### src/rtl/psimd_pkg.sv
// Shared PSIMD constants: opcodes, controller states, FP flag bit positions
// and the DLFloat16 element width.
package psimd_pkg;

  localparam int unsigned ELEM_WIDTH = 16;
  localparam int unsigned FLAG_WIDTH = 5;

  // Per-lane flag vector is {invalid, inexact, overflow, underflow, div_by_zero}
  localparam int unsigned FLAG_NV = 4;
  localparam int unsigned FLAG_NX = 3;
  localparam int unsigned FLAG_OF = 2;
  localparam int unsigned FLAG_UF = 1;
  localparam int unsigned FLAG_DZ = 0;

  localparam logic [6:0] OPC_LOAD  = 7'b0000111;
  localparam logic [6:0] OPC_STORE = 7'b0100111;
  localparam logic [6:0] OPC_OP    = 7'b1010011;
  localparam logic [6:0] OPC_FMA   = 7'b1000011;

  typedef enum logic [1:0] {
    ST_IDLE = 2'd0,
    ST_EXEC = 2'd1,
    ST_MEM  = 2'd2,
    ST_WB   = 2'd3
  } state_e;

  function automatic logic [31:0] sext12(input logic [11:0] imm);
    return {{20{imm[11]}}, imm};
  endfunction

endpackage

### src/rtl/psimd_regfile.sv
// Vector register file: three combinational read ports, one synchronous
// write port, synchronous active-high clear of every entry.
module psimd_regfile
  import psimd_pkg::*;
#(
  parameter int unsigned NUM_REGS  = 32,
  parameter int unsigned REG_WIDTH = 64,
  localparam int unsigned IDX_W    = $clog2(NUM_REGS)
) (
  input  logic                 clk_i,
  input  logic                 rst_i,
  input  logic [IDX_W-1:0]     raddr1_i,
  input  logic [IDX_W-1:0]     raddr2_i,
  input  logic [IDX_W-1:0]     raddr3_i,
  output logic [REG_WIDTH-1:0] rdata1_o,
  output logic [REG_WIDTH-1:0] rdata2_o,
  output logic [REG_WIDTH-1:0] rdata3_o,
  input  logic                 we_i,
  input  logic [IDX_W-1:0]     waddr_i,
  input  logic [REG_WIDTH-1:0] wdata_i
);

  logic [REG_WIDTH-1:0] rf_q [NUM_REGS];

  always_ff @(posedge clk_i) begin
    if (rst_i) begin
      for (int unsigned i = 0; i < NUM_REGS; i++) begin
        rf_q[i] <= '0;
      end
    end else if (we_i) begin
      rf_q[waddr_i] <= wdata_i;
    end
  end

  assign rdata1_o = rf_q[raddr1_i];
  assign rdata2_o = rf_q[raddr2_i];
  assign rdata3_o = rf_q[raddr3_i];

endmodule

### src/rtl/psimd_issue_ctrl.sv
// Single-issue PSIMD controller: IDLE -> EXEC/MEM -> WB with watchdog abort.
// Sticky FP flag accumulation is built only when PSIMD_FLAGS_EN is defined.
module psimd_issue_ctrl
  import psimd_pkg::*;
#(
  parameter int unsigned LANES     = 4,
  parameter int unsigned NUM_REGS  = 32,
  parameter int unsigned TIMEOUT   = 255,
  localparam int unsigned REG_WIDTH = ELEM_WIDTH * LANES
) (
  input  logic                        clk_i,
  input  logic                        rst_i,
  input  logic                        instr_valid_i,
  input  logic [31:0]                 instr_i,
  input  logic [31:0]                 rs1_core_i,
  output logic                        instr_ready_o,
  output logic                        eu_start_o,
  output logic [31:0]                 eu_instr_o,
  output logic [REG_WIDTH-1:0]        eu_src1_o,
  output logic [REG_WIDTH-1:0]        eu_src2_o,
  output logic [REG_WIDTH-1:0]        eu_src3_o,
  input  logic                        eu_done_i,
  input  logic [REG_WIDTH-1:0]        eu_result_i,
  input  logic [FLAG_WIDTH*LANES-1:0] eu_flags_i,
  output logic                        mem_req_o,
  output logic                        mem_we_o,
  output logic [31:0]                 mem_addr_o,
  output logic [REG_WIDTH-1:0]        mem_wdata_o,
  input  logic                        mem_ack_i,
  input  logic [REG_WIDTH-1:0]        mem_rdata_i,
  output logic                        done_o,
  output logic                        illegal_o,
  output logic                        timeout_err_o,
  input  logic                        flags_clr_i,
  output logic [FLAG_WIDTH-1:0]       fflags_o
);

  localparam int unsigned IDX_W = $clog2(NUM_REGS);
  localparam int unsigned WD_W  = $clog2(TIMEOUT + 1);

  state_e               state_q, state_d;
  logic [31:0]          instr_q, instr_d;
  logic [REG_WIDTH-1:0] src1_q, src1_d, src2_q, src2_d, src3_q, src3_d;
  logic [REG_WIDTH-1:0] wb_data_q, wb_data_d;
  logic                 wb_we_q, wb_we_d;
  logic                 eu_start_q, eu_start_d;
  logic                 mem_req_q, mem_req_d;
  logic                 mem_we_q, mem_we_d;
  logic [31:0]          mem_addr_q, mem_addr_d;
  logic [WD_W-1:0]      wd_cnt_q, wd_cnt_d;
  logic                 done_q, done_d;
  logic                 illegal_q, illegal_d;
  logic                 timeout_q, timeout_d;

  logic [6:0]           opc_c;
  logic [31:0]          ld_imm_c, st_imm_c;
  logic                 wd_expired_c;
  logic [REG_WIDTH-1:0] rf_rd1_c, rf_rd2_c, rf_rd3_c;
  logic                 rf_we_c;

  assign opc_c        = instr_i[6:0];
  assign ld_imm_c     = sext12(instr_i[31:20]);
  assign st_imm_c     = sext12({instr_i[31:25], instr_i[11:7]});
  assign wd_expired_c = (wd_cnt_q == WD_W'(TIMEOUT));
  assign rf_we_c      = (state_q == ST_WB) && wb_we_q;

  psimd_regfile #(
    .NUM_REGS  (NUM_REGS),
    .REG_WIDTH (REG_WIDTH)
  ) u_regfile (
    .clk_i    (clk_i),
    .rst_i    (rst_i),
    .raddr1_i (instr_i[15 +: IDX_W]),
    .raddr2_i (instr_i[20 +: IDX_W]),
    .raddr3_i (instr_i[27 +: IDX_W]),
    .rdata1_o (rf_rd1_c),
    .rdata2_o (rf_rd2_c),
    .rdata3_o (rf_rd3_c),
    .we_i     (rf_we_c),
    .waddr_i  (instr_q[7 +: IDX_W]),
    .wdata_i  (wb_data_q)
  );

  // Next-state and registered-output logic
  always_comb begin
    state_d    = state_q;
    instr_d    = instr_q;
    src1_d     = src1_q;
    src2_d     = src2_q;
    src3_d     = src3_q;
    wb_data_d  = wb_data_q;
    wb_we_d    = wb_we_q;
    eu_start_d = 1'b0;
    mem_req_d  = mem_req_q;
    mem_we_d   = mem_we_q;
    mem_addr_d = mem_addr_q;
    wd_cnt_d   = wd_cnt_q;
    done_d     = 1'b0;
    illegal_d  = 1'b0;
    timeout_d  = 1'b0;

    unique case (state_q)
      ST_IDLE: begin
        if (instr_valid_i) begin
          instr_d  = instr_i;
          src1_d   = rf_rd1_c;
          src2_d   = rf_rd2_c;
          src3_d   = rf_rd3_c;
          wd_cnt_d = '0;
          case (opc_c)
            OPC_OP, OPC_FMA: begin
              state_d    = ST_EXEC;
              eu_start_d = 1'b1;
              wb_we_d    = 1'b1;
            end
            OPC_LOAD: begin
              state_d    = ST_MEM;
              mem_req_d  = 1'b1;
              mem_we_d   = 1'b0;
              mem_addr_d = rs1_core_i + ld_imm_c;
              wb_we_d    = 1'b1;
            end
            OPC_STORE: begin
              state_d    = ST_MEM;
              mem_req_d  = 1'b1;
              mem_we_d   = 1'b1;
              mem_addr_d = rs1_core_i + st_imm_c;
              wb_we_d    = 1'b0;
            end
            default: illegal_d = 1'b1;
          endcase
        end
      end
      // A completion in the expiry cycle still retires normally
      ST_EXEC: begin
        if (eu_done_i) begin
          wb_data_d = eu_result_i;
          done_d    = 1'b1;
          state_d   = ST_WB;
        end else if (wd_expired_c) begin
          timeout_d = 1'b1;
          state_d   = ST_IDLE;
        end else begin
          wd_cnt_d = wd_cnt_q + WD_W'(1);
        end
      end
      ST_MEM: begin
        if (mem_ack_i) begin
          mem_req_d = 1'b0;
          if (!mem_we_q) begin
            wb_data_d = mem_rdata_i;
          end
          done_d  = 1'b1;
          state_d = ST_WB;
        end else if (wd_expired_c) begin
          mem_req_d = 1'b0;
          timeout_d = 1'b1;
          state_d   = ST_IDLE;
        end else begin
          wd_cnt_d = wd_cnt_q + WD_W'(1);
        end
      end
      ST_WB: begin
        state_d = ST_IDLE;
      end
      default: state_d = ST_IDLE;
    endcase
  end

  always_ff @(posedge clk_i) begin
    if (rst_i) begin
      state_q    <= ST_IDLE;
      instr_q    <= '0;
      src1_q     <= '0;
      src2_q     <= '0;
      src3_q     <= '0;
      wb_data_q  <= '0;
      wb_we_q    <= 1'b0;
      eu_start_q <= 1'b0;
      mem_req_q  <= 1'b0;
      mem_we_q   <= 1'b0;
      mem_addr_q <= '0;
      wd_cnt_q   <= '0;
      done_q     <= 1'b0;
      illegal_q  <= 1'b0;
      timeout_q  <= 1'b0;
    end else begin
      state_q    <= state_d;
      instr_q    <= instr_d;
      src1_q     <= src1_d;
      src2_q     <= src2_d;
      src3_q     <= src3_d;
      wb_data_q  <= wb_data_d;
      wb_we_q    <= wb_we_d;
      eu_start_q <= eu_start_d;
      mem_req_q  <= mem_req_d;
      mem_we_q   <= mem_we_d;
      mem_addr_q <= mem_addr_d;
      wd_cnt_q   <= wd_cnt_d;
      done_q     <= done_d;
      illegal_q  <= illegal_d;
      timeout_q  <= timeout_d;
    end
  end

`ifdef PSIMD_FLAGS_EN
  logic [FLAG_WIDTH-1:0] fflags_q, fflags_d, lane_or_c;
  logic                  flag_cap_c;

  // A clear coinciding with a capture keeps only the new flags
  always_comb begin
    lane_or_c = '0;
    for (int unsigned l = 0; l < LANES; l++) begin
      lane_or_c = lane_or_c | eu_flags_i[FLAG_WIDTH*l +: FLAG_WIDTH];
    end
    flag_cap_c = (state_q == ST_EXEC) && eu_done_i;
    fflags_d   = fflags_q;
    if (flags_clr_i) begin
      fflags_d = flag_cap_c ? lane_or_c : '0;
    end else if (flag_cap_c) begin
      fflags_d = fflags_q | lane_or_c;
    end
  end

  always_ff @(posedge clk_i) begin
    if (rst_i) begin
      fflags_q <= '0;
    end else begin
      fflags_q <= fflags_d;
    end
  end

  assign fflags_o = fflags_q;
`else
  logic unused_flag_inputs;
  assign unused_flag_inputs = ^{flags_clr_i, eu_flags_i};
  assign fflags_o           = '0;
`endif

  assign instr_ready_o = (state_q == ST_IDLE);
  assign eu_start_o    = eu_start_q;
  assign eu_instr_o    = instr_q;
  assign eu_src1_o     = src1_q;
  assign eu_src2_o     = src2_q;
  assign eu_src3_o     = src3_q;
  assign mem_req_o     = mem_req_q;
  assign mem_we_o      = mem_we_q;
  assign mem_addr_o    = mem_addr_q;
  assign mem_wdata_o   = src2_q;
  assign done_o        = done_q;
  assign illegal_o     = illegal_q;
  assign timeout_err_o = timeout_q;

endmodule

### config.mk
export PLATFORM = ihp-sg13g2
export DESIGN_NAME = psimd_issue_ctrl
export DESIGN_NICKNAME = d
export VERILOG_FILES = /design/src/rtl/psimd_pkg.sv /design/src/rtl/psimd_regfile.sv /design/src/rtl/psimd_issue_ctrl.sv
export SDC_FILE = /design/constraint.sdc
export NUM_CORES = 2
export LEC_CHECK = 0
export ABC_AREA = 1
export ABC_CLOCK_PERIOD_IN_PS = 2500
export BUFFER_PORTS_ARGS = -buffer_cell sg13g2_buf_2
export CORE_UTILIZATION = 63
export CTS_BUF_LIST = sg13g2_buf_8 sg13g2_buf_16
export CTS_CLUSTER_DIAMETER = 120
export DETAILED_ROUTE_END_ITERATION = 7
export GPL_ROUTABILITY_DRIVEN = 0
export GPL_TIMING_DRIVEN = 1
export PLACE_DENSITY = 0.81
export SLEW_MARGIN = 20
export SYNTH_ARGS = -nofsm -noshare
export SYNTH_HDL_FRONTEND = slang
export SYNTH_SLANG_ARGS = --single-unit
### constraint.sdc
create_clock -name clk_i -period 2.5 [get_ports clk_i]
set_input_delay 0 -clock clk_i [delete_from_list [all_inputs] [get_ports clk_i]]
set_output_delay 0 -clock clk_i [all_outputs]
set_load 0.05 [all_outputs]
==> flow_summary.ini <==
[status]
status = finished with violations
failed_checks = fanout limit

[yosys]
synth.largest_area_cell = sg13g2_dfrbpq_1
syn-instance-count = 21500
synthFlopType = sg13g2_dfrbpq_1
ys.warnings.count = 1
mappedNetlistArea_mm2 = 0.275
synth_compound_area_frac = 0.299
synth_largest_type_area_fraction = 0.424
ys_top_cells_by_count = sg13g2_o21ai_1 (5067), sg13g2_a21oi_1 (3371), sg13g2_buf_1 (3170), sg13g2_nand2_1 (3129), sg13g2_dfrbpq_1 (2385)
main_combinational_cell_family_by_area_after_synthesis = compound AO/OA/AOI/OAI gates
leading_cell_types_by_total_area_after_synthesis = sg13g2_dfrbpq_1 (42%), sg13g2_o21ai_1 (17%), sg13g2_a21oi_1 (11%), sg13g2_buf_1 (8.4%), sg13g2_nand2_1 (8.2%)
yosys.cell_count.top_type = sg13g2_o21ai_1
ys_seq_elements = 2385
synthesized_area_fraction_occupied_by_xor_and_xnor_cells = 0.00248
muxShareOfSynthArea = 0.000857
yosys.area_share.simple = 0.163
seq_area_frac_synth = 0.424
synth.avg_cell_area_um2 = 12.8
synth_cell_types = 35

[floorplan]
row_count = 174
core_area_mm2 = 0.434
die_width_um = 696
die_h_um = 696
design.die.area_mm2 = 0.484
tap_cells = 0
initial_utilization = 0.634
io_pins = 550

[critical_path]
type_of_element_capturing_the_critical_path = flip-flop
critPathRequiredTime_ps = 2860
timing.critical_path.buf_inv = 3
worst_r2r_startpoint = state_q[1]
worstPathMaxFanout = 3
critPathKind = input pin to flip-flop
arrival_ps = 2820
cp_delay_by_family_top = simple AND/OR/NAND/NOR gates
crit_path_max_incr_delay_ps = 370
timing.critical_path.mode_cell = sg13g2_nand2_2
worst_r2r_path_depth = 11
crit_path_start_kind = input pin
worst_reg2reg_setup_slack_ps = 70
critical_path.reg2reg.endpoint = wb_data_q[8]
worst_path_max_delay_cell = sg13g2_dlygate4sd3_1

[hold_path]
min_delay_path_depth = 5
worst_hold_path.endpoint = wb_data_q[41]
source_of_the_worst_hold_timing_path = eu_result_i[41]
worstHoldPathType = input pin to flip-flop

[sta]
fin_worst_skew_ps = 21.1
fmaxAchievable_ghz = 0.405
finalCriticalPeriod_ps = 2470
final-setup-viol-count = 0
slew_headroom = 0.716
final_hold_viol_count = 0
worst-slew-pin-transition_ps = 711
min_period_over_period = 0.987
setup_ws_ps = 31.9
pins_over_their_fanout_limit = 3
drv_slew = 0

[global_route]
grt_pass1_vias = 161000
antenna_found_initial = 7
grt_overflow = 0
grt_max_degree = 17
global_route.usage.total = 0.257
global_route_wire_length_before_repair_um = 1400000

[placed_design]
pre_cts_slack_ps = 21.7
place.port_buffers = 523
dp.final_hpwl_um = 777000
place_area_mm2 = 0.303

[clock_network]
clock_tree.root_cell = sg13g2_buf_16
cts_buffers = 380
cts_sinks = 2385
clock_tree.buffer_depth = 4
htree_num_levels = 6
cts_tree = done
insertion_delay_ps = 490
clk_pin_slew_worst_paths_ps = 30

[finish]
layout.area.seq_mm2 = 0.117
area_of_the_multi_input_gates_mm2 = 0.128
layout-area-overhead-vs-synth_pct = 18.9
layout.cell_area.non_filler_mm2 = 0.327
fillerInstances = 19700
design.final.nets = 25600
post_route_cells_drive_above_1_share = 0.0652

[pwr]
power.ir.vdd_worst_mv = 36.5
report.power.total_mw = 97.7
leakage_nw = 8670
power_density_mw_per_mm2 = 299

[route]
avgRoutedWirePerCell_um = 39.9
drtIter0Drc = 24200
viasPerCell = 7.24
drt_pass1_iterations = 6
drc = 0
routed-via-count = 184000
route.antenna.remaining_nets = 0
finalWirelength_um = 1010000

[flow_run]
cap_violations = 0
==> through the flow <==
| step | setup TNS, ps | utilization | std cells | hold slack (ps) |
|---|---|---|---|---|
| 2_1_floorplan | 0 | - | 23900 | 99.4 |
| 4_1_cts | 0 | 0.753 | 25400 | 0.674 |
| 3_3_place_gp | 0 | 0.697 | 24600 | 167 |
| 5_1_grt | -234 | 0.754 | 25400 | 53.5 |
| 3_5_place_dp | 0 | 0.698 | 24600 | 178 |
| 6_report | 0 | 0.754 | 25400 | 182 |
==> tightest hold or removal path: stages <==
cell                  delay, ps
sg13g2_buf_2                 50
sg13g2_nor2b_1               70
sg13g2_a21oi_1               50
sg13g2_dlygate4sd3_1        380
sg13g2_a21oi_1               70
==> routing by layer <==
| layer | up-vias | global-route usage | routed length [um] |
|---|---|---|---|
| Metal1 | 79700 | - | - |
| Metal2 | 83200 | 0.541 | 368000 |
| Metal3 | 19300 | 0.411 | 439000 |
| Metal4 | 1792 | 0.0767 | 181000 |
| Metal5 | - | 0.0132 | 26300 |
==> state kept, by name (all words and copies together) (netlist names) <==
signal          cells
illegal_o           1
timeout_err_o       1
eu_instr_o         32
eu_src1_o          64
wd_cnt_q            8
u_regfile.rf_q   2048
eu_src3_o          64
mem_we_o            1
state_q             2
eu_start_o          1
wb_data_q          64
done_o              1
eu_src2_o          64
mem_req_o           1
wb_we_q             1
mem_addr_o         32
==> repair_timing <==
action,in CTS,in global routing
hold buffers,364,0
pin swaps,0,5
setup endpoints to repair,6,106
setup buffers,0,7
endpoints found under the hold margin,151,0
gates resized for setup,1,15
==> worst max-delay path by stage <==
stage / startpoint / end / slack [ps] / cells past startpoint
detailed placement: state_q[1] / eu_src1_o[43] / 20 / 12
global placement: instr_i[6] / mem_addr_o[29] / 30 / 33
finish: instr_i[6] / mem_addr_o[28] / 30 / 32
CTS: state_q[1] / wb_data_q[37] / 20 / 11
global route: state_q[0] / u_regfile.rf_q[3][0] / -40 / 9
floorplan: instr_i[6] / mem_addr_o[30] / 530 / 33
==> final cells by class <==
class | instances | area share
flip-flops and latches | 2385 | 0.357
repair buffers | 4340 | 0.121
multi-input cells | 14500 | 0.391
clock inverters | 1 | 0.0000166
clock buffers | 402 | 0.0557
tie cells | 2390 | 0.0530
inverters | 1370 | 0.0228
diodes | 14 | 0.000233
==> cells in the final DEF (no fill, tap or decap) <==
| master | instances |
|---|---|
| sg13g2_inv_1 | 1366 |
| sg13g2_nor2_2 | 7 |
| sg13g2_or3_1 | 5 |
| sg13g2_dlygate4sd3_1 | 363 |
| sg13g2_nor2_1 | 325 |
| sg13g2_a221oi_1 | 158 |
| sg13g2_nand2_1 | 3127 |
| sg13g2_xor2_1 | 24 |
| sg13g2_and3_1 | 14 |
| sg13g2_mux2_1 | 13 |
| sg13g2_inv_4 | 1 |
| sg13g2_buf_4 | 174 |
| sg13g2_nand3b_1 | 84 |
| sg13g2_buf_1 | 2780 |
| sg13g2_buf_2 | 922 |
| sg13g2_buf_16 | 407 |
| sg13g2_nor4_1 | 11 |
| sg13g2_a22oi_1 | 245 |
| sg13g2_and2_1 | 30 |
| sg13g2_a21o_1 | 53 |
| sg13g2_nand2b_1 | 129 |
| sg13g2_nor3_1 | 147 |
| sg13g2_xnor2_1 | 23 |
| sg13g2_tiehi | 2385 |
| sg13g2_inv_2 | 4 |
| sg13g2_nor2b_2 | 3 |
| sg13g2_nand2b_2 | 2 |
| sg13g2_buf_8 | 96 |
| sg13g2_o21ai_1 | 5067 |
| sg13g2_nand4_1 | 4 |
| sg13g2_or2_1 | 2 |
| sg13g2_a21oi_1 | 3371 |
| sg13g2_nor2b_1 | 112 |
| sg13g2_nand3_1 | 1530 |
| sg13g2_nand2_2 | 39 |
| sg13g2_tielo | 5 |
| sg13g2_antennanp | 14 |
| sg13g2_dfrbpq_1 | 2385 |
| sg13g2_a21oi_2 | 2 |
==> cell families after synthesis <==
logic type	count (synthesis)
other	2
AOI/OAI and AO/OA	8896
buffers and inverters	4548
DFF	2385
muxes	13
and+or+nand+nor	5571
xor gates and xnor gates	47
==> where the power goes <==
part           switching [mW]  internal, mW
Combinational            6.70          2.71
Sequential              0.247          52.0
Clock                    12.7          23.4
Total                    19.6          78.1
(Power assumes the default switching activity.)
